==> config.mk <==
export PLATFORM = asap7
export DESIGN_NAME = an_encoder_n13_flat
export DESIGN_NICKNAME = d
export VERILOG_FILES = /design/src/rtl/an_encoder_n13_if.sv /design/src/rtl/an_encoder_n13.sv /design/src/flat_wrapper.sv
export SDC_FILE = /design/constraint.sdc
export NUM_CORES = 1
export LEC_CHECK = 0
export BUFFER_PORTS_ARGS = -buffer_cell BUFx4_ASAP7_75t_R
export CAP_MARGIN = 30
export CORE_UTILIZATION = 30
export CORNER = BC
export DETAILED_ROUTE_END_ITERATION = 8
export GPL_TIMING_DRIVEN = 0
export SLEW_MARGIN = 10
export SYNTH_ARGS = -nofsm -noshare
export SYNTH_HDL_FRONTEND = slang
export SYNTH_SLANG_ARGS = --single-unit
==> constraint.sdc <==
# times in ps, capacitances in fF
create_clock -name clk -period 265 [get_ports clk]
set_clock_uncertainty 5 [all_clocks]
set_input_delay 79.5 -clock clk [delete_from_list [all_inputs] [get_ports clk]]
set_output_delay 79.5 -clock clk [all_outputs]
set_load 10 [all_outputs]
==> src/rtl/an_encoder_n13_if.sv <==
// Handshake bundle for the AN-code encoder: data/mask in, codeword out.
// The slave modport is the encoder; the master modport is the producer/consumer.
interface an_encoder_n13_if #(
   parameter int unsigned DATA_W = 3,
   parameter int unsigned CW_W   = 7
);
   logic              in_valid;
   logic              in_ready;
   logic [DATA_W-1:0] data;
   logic [CW_W-1:0]   inj_mask;
   logic              out_valid;
   logic              out_ready;
   logic [CW_W-1:0]   codeword;
   logic              busy;

   modport master (
      output in_valid, data, inj_mask, out_ready,
      input  in_ready, out_valid, codeword, busy
   );

   modport slave (
      input  in_valid, data, inj_mask, out_ready,
      output in_ready, out_valid, codeword, busy
   );
endinterface

==> src/rtl/an_encoder_n13.sv <==
// Serial shift-and-add AN-code encoder: codeword = (data * A) ^ inj_mask.
// One bit of A per cycle, LSB first, so latency is always A_W cycles.
module an_encoder_n13 #(
   parameter int unsigned DATA_W = 3,
   parameter int unsigned A      = 13,
   parameter int unsigned A_W    = 4,
   parameter int unsigned CW_W   = DATA_W + A_W
) (
   input  logic                clk,
   input  logic                rst,
   an_encoder_n13_if.slave     bus
);
   localparam int unsigned IDX_W = (A_W > 1) ? $clog2(A_W) : 1;
   localparam logic [A_W-1:0] A_BITS = A_W'(A);
   localparam logic [IDX_W-1:0] IDX_LAST = IDX_W'(A_W - 1);

   typedef enum logic [1:0] {IDLE, CALC, DONE} state_t;

   state_t           state;
   logic [CW_W-1:0]  mcand;
   logic [CW_W-1:0]  mask;
   logic [CW_W-1:0]  acc;
   logic [CW_W-1:0]  acc_next;
   logic [IDX_W-1:0] idx;
   logic [CW_W-1:0]  codeword_q;
   logic             in_ready_q;
   logic             out_valid_q;
   logic             busy_q;

   always_comb begin
      acc_next = acc;
      if (A_BITS[idx]) acc_next = acc + (mcand << idx);
   end

   always_ff @(posedge clk or posedge rst) begin
      if (rst) begin
         state       <= IDLE;
         mcand       <= '0;
         mask        <= '0;
         acc         <= '0;
         idx         <= '0;
         codeword_q  <= '0;
         in_ready_q  <= 1'b1;
         out_valid_q <= 1'b0;
         busy_q      <= 1'b0;
      end else begin
         case (state)
            IDLE: begin
               if (bus.in_valid) begin
                  mcand      <= CW_W'(bus.data);
                  mask       <= bus.inj_mask;
                  acc        <= '0;
                  idx        <= '0;
                  in_ready_q <= 1'b0;
                  busy_q     <= 1'b1;
                  state      <= CALC;
               end
            end
            CALC: begin
               acc <= acc_next;
               if (idx == IDX_LAST) begin
                  // Final partial product goes straight into the output register.
                  idx         <= '0;
                  codeword_q  <= acc_next ^ mask;
                  out_valid_q <= 1'b1;
                  state       <= DONE;
               end else begin
                  idx <= idx + 1'b1;
               end
            end
            DONE: begin
               if (bus.out_ready) begin
                  out_valid_q <= 1'b0;
                  in_ready_q  <= 1'b1;
                  busy_q      <= 1'b0;
                  state       <= IDLE;
               end
            end
            default: state <= IDLE;
         endcase
      end
   end

   assign bus.in_ready  = in_ready_q;
   assign bus.out_valid = out_valid_q;
   assign bus.codeword  = codeword_q;
   assign bus.busy      = busy_q;
endmodule

==> src/flat_wrapper.sv <==
// flat-port wrapper written by rule: the top's interface ports become plain ports
module an_encoder_n13_flat 
#(
   parameter int unsigned DATA_W = 3,
   parameter int unsigned A      = 13,
   parameter int unsigned A_W    = 4,
   parameter int unsigned CW_W   = DATA_W + A_W
)
  (clk, rst, bus_in_valid, bus_data, bus_inj_mask, bus_out_ready, bus_in_ready, bus_out_valid, bus_codeword, bus_busy);
  an_encoder_n13_if #(.DATA_W(DATA_W), .CW_W(CW_W)) bus_i ();
  input  logic clk;
  input  logic rst;
  input wire logic [$bits(bus_i.in_valid)-1:0] bus_in_valid;
  input wire logic [$bits(bus_i.data)-1:0] bus_data;
  input wire logic [$bits(bus_i.inj_mask)-1:0] bus_inj_mask;
  input wire logic [$bits(bus_i.out_ready)-1:0] bus_out_ready;
  output wire logic [$bits(bus_i.in_ready)-1:0] bus_in_ready;
  output wire logic [$bits(bus_i.out_valid)-1:0] bus_out_valid;
  output wire logic [$bits(bus_i.codeword)-1:0] bus_codeword;
  output wire logic [$bits(bus_i.busy)-1:0] bus_busy;
  assign bus_i.in_valid = bus_in_valid;
  assign bus_i.data = bus_data;
  assign bus_i.inj_mask = bus_inj_mask;
  assign bus_i.out_ready = bus_out_ready;
  assign bus_in_ready = bus_i.in_ready;
  assign bus_out_valid = bus_i.out_valid;
  assign bus_codeword = bus_i.codeword;
  assign bus_busy = bus_i.busy;
  an_encoder_n13 #(.DATA_W(DATA_W), .A(A), .A_W(A_W), .CW_W(CW_W)) u_core (.clk(clk), .rst(rst), .bus(bus_i));
endmodule
==> results of run 1 <==
stage by stage:
step | setup slack (ps) | TNS [ps]
after floorplan | -2.728 | -2.728
after global placement | -12.18 | -28.68
after detailed placement | -14.20 | -36.47
after CTS | -3.277 | -5.321
after global routing | -9.590 | -31.10
final | -0.7931 | -0.7931
per-layer routing:
layer	global-route usage, %	wire (um)
M7	0	0
M6	0	0
M5	1.375	15
M4	1.765	41
M3	9.950	288
M2	12.11	236
flip-flops by register name, indices dropped and copies added (netlist names):
signal,count
u_core.bus.codeword,7
u_core.acc,7
u_core.bus.in_ready,1
u_core.mcand,3
u_core.state,2
u_core.bus.busy,1
u_core.mask,7
u_core.idx,2
u_core.bus.out_valid,1
how the worst max path moves through the flow:
stage	from	to	slack, ps	cells past startpoint
2_1_floorplan	u_core.idx[0]	u_core.bus.codeword[4]	-3	10
3_3_place_gp	u_core.idx[0]	u_core.bus.codeword[4]	-12	10
3_5_place_dp	u_core.idx[0]	u_core.bus.codeword[4]	-14	10
4_1_cts	u_core.idx[1]	u_core.bus.codeword[4]	-3	10
5_1_grt	u_core.idx[1]	u_core.bus.codeword[4]	-10	11
6_report	u_core.idx[1]	u_core.bus.codeword[4]	-0.8	11
kinds of logic after synthesis:
logic type,share of synthesized area (%)
other cells,0.1461
buf+inv,7.793
flops,39.26
simple gates,16.42
compound gates,26.79
fa+ha+maj,1.559
xor+xnor,8.037
power breakdown:
group | leakage (nW) | internal (mW) | switching, mW
sequential | 3.68 | 0.301 | 0.0554
clock | 0.576 | 0.0562 | 0.0690
combinational | 16.3 | 0.622 | 0.566
critical path, cell delays in order (launching register included):
cell and delay [ps]:
DFFASRHQNx1 45, BUFx6f 15, BUFx12f 11, AND3x1 19, AND2x2 18, FAx1 24, AO21x1 23, AOI22x1 18
OR5x1 18, AND3x2 23, XNOR2x2 22, OA21x2 14
area by class of cell:
class                           instances  area share (%)
Buffer                                 14           4.069
Clock buffer                            6           1.574
Clock inverter                          2          0.4607
Inverter                               26           3.109
Multi-Input combinational cell        140           41.65
Sequential cell                        31           30.94
Tap cell                               72           5.528
Tie cell                               31           3.570
Timing Repair Buffer                   33           9.098
cells in the mapped netlist, drive strengths merged:
master / n / share of area, %
DFFASRHQN: 31 / 39
INV: 26 / 3.9
OA21: 20 / 6.8
NAND2: 19 / 5.6
AO21: 16 / 4.7
BUF: 14 / 3.8
AND3: 11 / 3.3
XNOR2: 10 / 5.4
AND2: 9 / 2.6
OR3: 6 / 1.8
AO211: 5 / 3.9
NOR2: 5 / 1.5
XOR2: 5 / 2.7
AO32: 4 / 1.6
OA211: 4 / 1.6
OAI21: 4 / 1.6
AO221: 3 / 1.5
AOI21: 3 / 1.2
OAI22: 3 / 1.5
AO22: 2 / 0.88
MAJ: 2 / 0.88
OR2: 2 / 0.58
OR5: 2 / 0.78
AO31: 1 / 0.78
AOI22: 1 / 0.49
FA: 1 / 0.68
OA33: 1 / 0.49
OR4: 1 / 0.34
TIEHI: 1 / 0.15
repair_timing:
item | 4_1_cts | 5_1_grt
resized for setup | 5 | 1
pin swaps | 7 | 4
setup endpoints to repair | 5 | 7
setup buffers | 7 | 2
==> flow_metrics.py, run 1 <==
metrics = {
    "sta": {
        "fmax_mhz": 3762,
        "fin_crit_ps": 265.8,
        "setup_slack_ps": -0.7931,
        "slew_violations": 0,
        "final-hold-violation-count": 0,
        "tightest_slew_ps": 92.29,
        "whs_ps": 33.82,
        "grt_setup_unrepaired": "true",
        "timing.final.crit_share_pct": 100.3,
        "relSlewSlack_pct": 71.16,
        "setup_viol": 1,
    },
    "critical_path": {
        "crit_fanout": 4,
        "crit_type": "reg -> reg",
        "rrSetupSlack_ps": -0.8,
        "worstReg2RegEnd": "u_core.bus.codeword[4]",
        "cp-end-kind": "flop",
        "ff2ff_path_depth": 11,
        "timing.rr.start": "u_core.idx[1]",
        "startpoint_type": "flop",
        "cp.arrival_ps": 289,
        "crit_required_ps": 288,
    },
    "synthesis": {
        "yosys.cell_types.count": 35,
        "synthCells": 212,
        "synth_seq_cells": 31,
        "ys_warn_count": 1,
        "synth_area_per_cell_um2": 0.1412,
        "ys_seq_area_share_pct": 39.26,
        "syn-cell-area_um2": 29.93,
    },
    "hold_path": {
        "min_path_type": "reg -> reg",
        "hold_depth": 1,
        "min_to": "u_core.bus.out_valid",
        "hold_start": "u_core.bus.out_valid",
    },
    "pwr": {
        "totalPowerFinal_mw": 1.670,
        "vdd_drop_max_mv": 9.856,
        "p_leak_nw": 20.61,
        "power_density_nw_per_um2": 43960,
    },
    "clock_tree": {
        "root_buffer": "BUFx2",
        "cts.path.max_buffers": 2,
        "h-tree-depth": 2,
        "cts_tree": "done",
        "path_clk_slew_ps": 25,
        "cts.sinks": 31,
        "cts_made_buffers": 5,
        "clk_latency_ps": 38,
        "ctsHoldBuffers": 0,
    },
    "place": {
        "placed_cell_area_um2": 35.78,
        "hpwlAfterDp_um": 429.8,
        "routabilityCongestion": 0.5361,
        "port_buffers": 23,
        "dp_cells": 337,
    },
    "global_routing": {
        "track_usage_pct": 5.158,
        "gr-total-overflow": 0,
        "grt_pass1_vias": 1989,
        "grt_pass1_wl_um": 973,
        "grt_start_max_net_pins": 32,
    },
    "drt": {
        "dr.pass1.iters": 3,
        "drc": 0,
        "vias_per_cell": 5.842,
        "vias": 2074,
        "wl_per_cell_um": 1.639,
        "routed_wl_um": 582,
        "ant_nets": 0,
        "drt_iter0_drc": 58,
    },
    "final_layout": {
        "diodes": 0,
        "nFillCells": 478,
        "area_delta_synth_final_pct": 26.89,
        "fin_util_pct": 39.33,
        "multi_input_area_um2": 15.82,
        "final_cell_mix": "31 x DFFASRHQNx1, 31 x TIEHIx1, 25 x INVx1",
        "stdcell_area_um2": 37.98,
        "layout.nets": 297,
        "instances_no_fill": 355,
        "drive_above_1_share_pct": 41.70,
        "seq_area_um2": 11.75,
    },
    "run_status": {
        "outcome": "complete, but fails checks",
        "violations": "setup timing",
    },
    "run": {
        "maxCapViolations": 0,
    },
    "floorplan": {
        "dieArea_um2": 143.7,
        "die_x_um": 11.99,
        "ios": 24,
        "initial_utilization_pct": 30.99,
        "coreArea_um2": 96.58,
        "rows": 36,
        "die_h_um": 11.99,
    },
}
Note: power is estimated with default switching activity, not from simulation.
==> run 2: changes to the inputs <==
clock period = 340 ps   (was 265 ps; I/O delays follow)
==> run 2 against run 1 <==
Effect of this change: the flow now finishes without violations; fmax is 11% lower; setup slack gained 42 ps; register-to-register slack better by 42 ps; sequential power shrank 21%; die area unchanged; utilization shrank 1.3 points; sequential share of layout area up 1.0 points; clock-buffer cell count up 1; first-iteration DRC count is 47% lower; critical path depth down 1; largest power group unchanged.
==> flow_metrics.py, run 2 (same netlist as run 1, synthesis figures left out) <==
metrics = {
    "run_status": {
        "outcome": "completed",
    },
    "place": {
        "dp_cells": 337,
        "post-place-ws_ps": 46.82,
        "hpwlAfterDp_um": 421.9,
        "routabilityCongestion": 0.5335,
        "port_buffers": 23,
    },
    "pwr": {
        "power_switching_mw": 0.5209,
        "p_leak_nw": 19.30,
        "power_density_nw_per_um2": 33970,
        "vdd_drop_max_mv": 7.584,
        "p_int_mw": 0.7283,
        "p_comb_share_pct": 69.3,
        "swShare_pct": 41.70,
        "pwr-share-seq_pct": 22.5,
        "power_frac_clock_pct": 8.3,
    },
    "global_routing": {
        "m4_usage_pct": 2.091,
        "grt_pass1_wl_um": 936,
        "track_usage_pct": 4.960,
        "grt_pass1_vias": 1915,
        "top_usage_layer": "M2",
        "gr-total-overflow": 0,
        "grt_start_max_net_pins": 32,
        "use_m2_pct": 12.16,
        "gr-usage-m3_pct": 9.013,
    },
    "critical_path": {
        "cp.arrival_ps": 318,
        "ff2ff_path_depth": 10,
        "crit_required_ps": 359,
        "crit_type": "reg -> reg",
        "worstReg2RegEnd": "u_core.bus.codeword[4]",
        "startpoint_type": "flop",
        "rrSetupSlack_ps": 41,
        "cp-end-kind": "flop",
        "crit_fanout": 10,
        "timing.rr.start": "u_core.idx[0]",
    },
    "sta": {
        "timing.final.crit_share_pct": 87.82,
        "finalSetupTns_ps": 0,
        "final-hold-violation-count": 0,
        "relSlewSlack_pct": 71.61,
        "setup_viol": 0,
        "fin_crit_ps": 298.6,
        "grt_setup_unrepaired": "false",
        "fmax_mhz": 3349,
        "tightest_slew_ps": 90.86,
        "slew_violations": 0,
        "setup_slack_ps": 41.40,
        "whs_ps": 33.65,
    },
    "floorplan": {
        "die_x_um": 11.99,
        "coreArea_um2": 96.58,
        "dieArea_um2": 143.7,
        "die_h_um": 11.99,
        "rows": 36,
        "ios": 24,
        "initial_utilization_pct": 30.99,
    },
    "drt": {
        "wl_per_cell_um": 1.595,
        "vias_per_cell": 5.809,
        "routed_wl_um": 552,
        "vias": 2010,
        "ant_nets": 0,
        "dr.pass1.iters": 3,
        "drt_iter0_drc": 31,
        "drc": 0,
    },
    "final_layout": {
        "instances_no_fill": 346,
        "fin_util_pct": 38.07,
        "area_delta_synth_final_pct": 22.84,
        "final_cell_mix": "31 x DFFASRHQNx1, 31 x TIEHIx1, 25 x INVx1",
        "layout.nets": 288,
        "drive_above_1_share_pct": 39.42,
        "diodes": 0,
    },
    "clock_tree": {
        "clk_latency_ps": 37,
        "cts.sinks": 31,
        "cts_setup_buffers": 0,
        "ctsHoldBuffers": 0,
        "cts.path.max_buffers": 2,
        "cts_tree": "done",
        "root_buffer": "BUFx2",
        "path_clk_slew_ps": 23,
        "cts_resized": 0,
        "h-tree-depth": 2,
        "cts_made_buffers": 5,
    },
    "hold_path": {
        "hold_start": "u_core.bus.out_valid",
        "hold_depth": 1,
        "min_to": "u_core.bus.out_valid",
        "min_path_type": "reg -> reg",
    },
    "run": {
        "maxCapViolations": 0,
    },
}
run 2: cell count changes in the layout (fill, tap and decap cells not counted):
cell	delta
AND3x2	-1
BUFx12f	-2
BUFx3	-7
AND3x1	+1
BUFx2	+3
INVx5	-1
BUFx6f	-4
BUFx12	+1
BUFx8	+1
run 2: routing by layer:
metal	vias to the layer above	share of wire [%]	wire [um]
M5	0	2.0	11
M7	-	0	0
M6	0	0	0
M2	1117	44	242
M3	70	47	261
M4	13	6.5	36
M1	810	-	-
run 2: how the worst max path moves through the flow:
stage,from,endpoint,slack (ps),cells past startpoint
floorplan,u_core.idx[0],u_core.bus.codeword[4],59,10
global placement,u_core.idx[0],u_core.bus.codeword[4],47,10
detailed placement,u_core.idx[0],u_core.bus.codeword[4],47,10
CTS,u_core.idx[0],u_core.bus.codeword[4],42,10
global route,u_core.idx[0],u_core.bus.codeword[4],32,10
finish,u_core.idx[0],u_core.bus.codeword[4],41,10
run 2: final cells by class:
class	count	area [um^2]
Tie cell	31	1.356
Multi-Input combinational cell	140	15.80
Tap cell	72	2.100
Sequential cell	31	11.75
Inverter	26	1.181
Clock inverter	1	0.07290
Timing Repair Buffer	24	2.581
Fill cell	475	59.81
Buffer	14	1.152
Clock buffer	7	0.7727
run 2: power groups by stage:
stage	Sequential [mW]	Clock [mW]	Combinational (mW)
global route	0.285	0.110	0.902
floorplan	0.279	0	0.767
global placement	0.286	0	0.863
CTS	0.282	0.105	0.868
finish	0.281	0.103	0.865
detailed placement	0.287	0	0.867
run 2: worst max-delay path, cell delays in order (launching register included):
cell and delay [ps]:
DFFASRHQNx1 52, BUFx2 29, NAND2x1 8, OA211x2 31
FAx1 31, AO31x2 24, AOI22x1 14, OR5x1 34
AND3x1 17, XNOR2x2 22, OA21x2 14
run 2: metrics by stage:
| step | area, um^2 | power [mW] |
|---|---|---|
| global placement | 35.69 | 1.149 |
| global route | 36.77 | 1.297 |
| detailed placement | 35.69 | 1.153 |
| CTS | 36.54 | 1.255 |
| finish | 36.77 | 1.249 |
| floorplan | 31.24 | 1.046 |
==> run 3: changes to the inputs <==
CELL_PAD_IN_SITES_DETAIL_PLACEMENT = 1   (was unset)
CELL_PAD_IN_SITES_GLOBAL_PLACEMENT = 2   (was unset)
PLACE_DENSITY_LB_ADDON = 0.1   (was unset)
==> run 3 against run 2 <==
Effect of this change: design area up 0.16%; highest routed layer unchanged; utilization is 0.060 points higher; cell count is 0.29% higher; clock power is 6% lower; combinational power up 0.7%; sequential power barely moved.
==> flow_metrics.py, run 3 (same netlist as run 1, synthesis figures left out) <==
metrics = {
    "run_status": {
        "outcome": "completed",
    },
    "critical_path": {
        "cp-end-kind": "flop",
        "path_cells": "BUFx2 -> NAND2x1 -> OA211x2 -> FAx1 -> AO31x2 -> AOI22x1 -> OR5x1 -> AND3x1 -> XNOR2x2 -> OA21x2",
        "timing.rr.start": "u_core.idx[0]",
        "cp_num_buf_inv": 1,
        "crit_family": "compound AO/OA/AOI/OAI gates",
        "crit_type": "reg -> reg",
        "crit_required_ps": 361,
        "slowest_stage": "DFFASRHQNx1",
        "max_stage_delay_ps": 54,
        "cp-startpoint": "u_core.idx[0]",
        "cp.arrival_ps": 322,
        "startpoint_type": "flop",
        "crit_fanout": 10,
        "rrSetupSlack_ps": 39,
    },
    "final_layout": {
        "area_delta_synth_final_pct": 23.04,
        "instances_no_fill": 347,
        "fin_util_pct": 38.13,
        "diodes": 0,
        "drive_above_1_share_pct": 39.64,
        "nFillCells": 588,
        "final_cell_mix": "31 x DFFASRHQNx1, 31 x TIEHIx1, 25 x INVx1",
        "layout.nets": 289,
    },
    "clock_tree": {
        "cts.path.max_buffers": 2,
        "ctsHoldBuffers": 0,
        "cts_made_buffers": 5,
        "clk_latency_ps": 38,
        "h-tree-depth": 2,
        "path_clk_slew_ps": 24,
        "root_buffer": "BUFx2",
        "cts_tree": "done",
        "cts_setup_buffers": 0,
        "cts.sinks": 31,
        "cts_resized": 0,
    },
    "floorplan": {
        "initial_utilization_pct": 30.99,
        "coreArea_um2": 96.58,
        "rows": 36,
        "ios": 24,
        "die_x_um": 11.99,
        "dieArea_um2": 143.7,
        "die_h_um": 11.99,
    },
    "sta": {
        "fmax_mhz": 3318,
        "slew_violations": 0,
        "final-hold-violation-count": 0,
        "fin_crit_ps": 301.4,
        "timing.final.crit_share_pct": 88.66,
        "relSlewSlack_pct": 78.38,
        "finalSetupTns_ps": 0,
        "tightest_slew_ps": 69.17,
        "grt_setup_unrepaired": "false",
        "setup_viol": 0,
    },
    "global_routing": {
        "grt_pass1_vias": 1979,
        "track_usage_pct": 5.562,
        "gr-total-overflow": 0,
        "grt_start_max_net_pins": 17,
        "grt_pass1_wl_mm": 1.018,
    },
    "hold_path": {
        "hold_start": "u_core.bus.busy",
        "min_path_type": "reg -> reg",
    },
    "drt": {
        "wl_m2_um": 285,
        "ant_nets": 0,
        "drt_iter0_drc": 33,
        "wl_m4_um": 30,
        "routed_wl_um": 633,
        "vias_per_cell": 5.954,
        "drc": 0,
        "wl_per_cell_um": 1.824,
        "wl_m3_um": 304,
        "vias": 2066,
        "dr.pass1.iters": 2,
    },
    "place": {
        "port_buffers": 23,
        "routabilityCongestion": 0.5079,
        "hpwlAfterDp_um": 485.5,
        "dp_cells": 339,
    },
    "pwr": {
        "p_leak_nw": 19.34,
        "power_density_nw_per_um2": 33890,
        "vdd_drop_max_mv": 6.302,
    },
    "run": {
        "maxCapViolations": 0,
    },
}
-- run 3: cell types whose count changed in the layout (fill, tap and decap cells not counted) --
| cell | previous run | this run |
|---|---|---|
| BUFx6f | 1 | 2 |
| INVx3 | 1 | 0 |
| BUFx8 | 1 | 0 |
| BUFx2 | 16 | 17 |
| INVx4 | 1 | 2 |
-- run 3: path summary, 6_finish.rpt --
path	end	cells after the start
hold / removal	u_core.bus.busy	1
setup reg to reg	u_core.bus.codeword[4]	10
max in group asynchronous	u_core.bus.codeword[2]	4
setup / recovery	u_core.bus.codeword[4]	10
min in group asynchronous	u_core.mcand[2]	2
hold reg to reg	u_core.bus.busy	1
-- run 3: worst reg2reg max path, stage by stage (launching register included) --
cell	delay (ps)
DFFASRHQNx1	54
BUFx2	30
NAND2x1	9
OA211x2	31
FAx1	32
AO31x2	25
AOI22x1	14
OR5x1	35
AND3x1	18
XNOR2x2	23
OA21x2	15
-- run 3: per-stage QoR --
stage               power (mW)  instance area [um^2]  hold WS, ps  setup WS [ps]
floorplan                1.046                 31.24        32.07          58.73
global placement         1.161                 35.69        32.99          42.80
detailed placement       1.165                 36.07        33.60          41.43
CTS                      1.260                 36.83        33.72          37.79
global route             1.297                 36.83        34.43          29.27
finish                   1.248                 36.83        33.42          38.57
-- run 3: area by class of cell --
cell class / count / area, um^2 / share of cell area (%)
clock inverter: 1 / 0.08748 / 0.2375
multi-input combinational: 140 / 15.80 / 42.91
sequential: 31 / 11.75 / 31.91
inverter: 26 / 1.181 / 3.207
buffer: 14 / 1.152 / 3.127
tie: 31 / 1.356 / 3.682
timing repair buffer: 25 / 2.726 / 7.403
clock buffer: 7 / 0.6707 / 1.821
tap: 72 / 2.100 / 5.701
-- run 3: layer usage --
metal  share of wire (%)  track usage [%]
M7                     0                0
M6                     0                0
M5                   1.9            1.431
M4                   4.7            1.901
M3                    48            10.82
M2                    45            12.97
-- run 3: report_power, final --
part	leakage, nW	internal, mW	switching [mW]
Clock	0.554	0.0452	0.0514
Sequential	3.68	0.235	0.0468
Combinational	15.1	0.440	0.430
Total	19.3	0.720	0.529
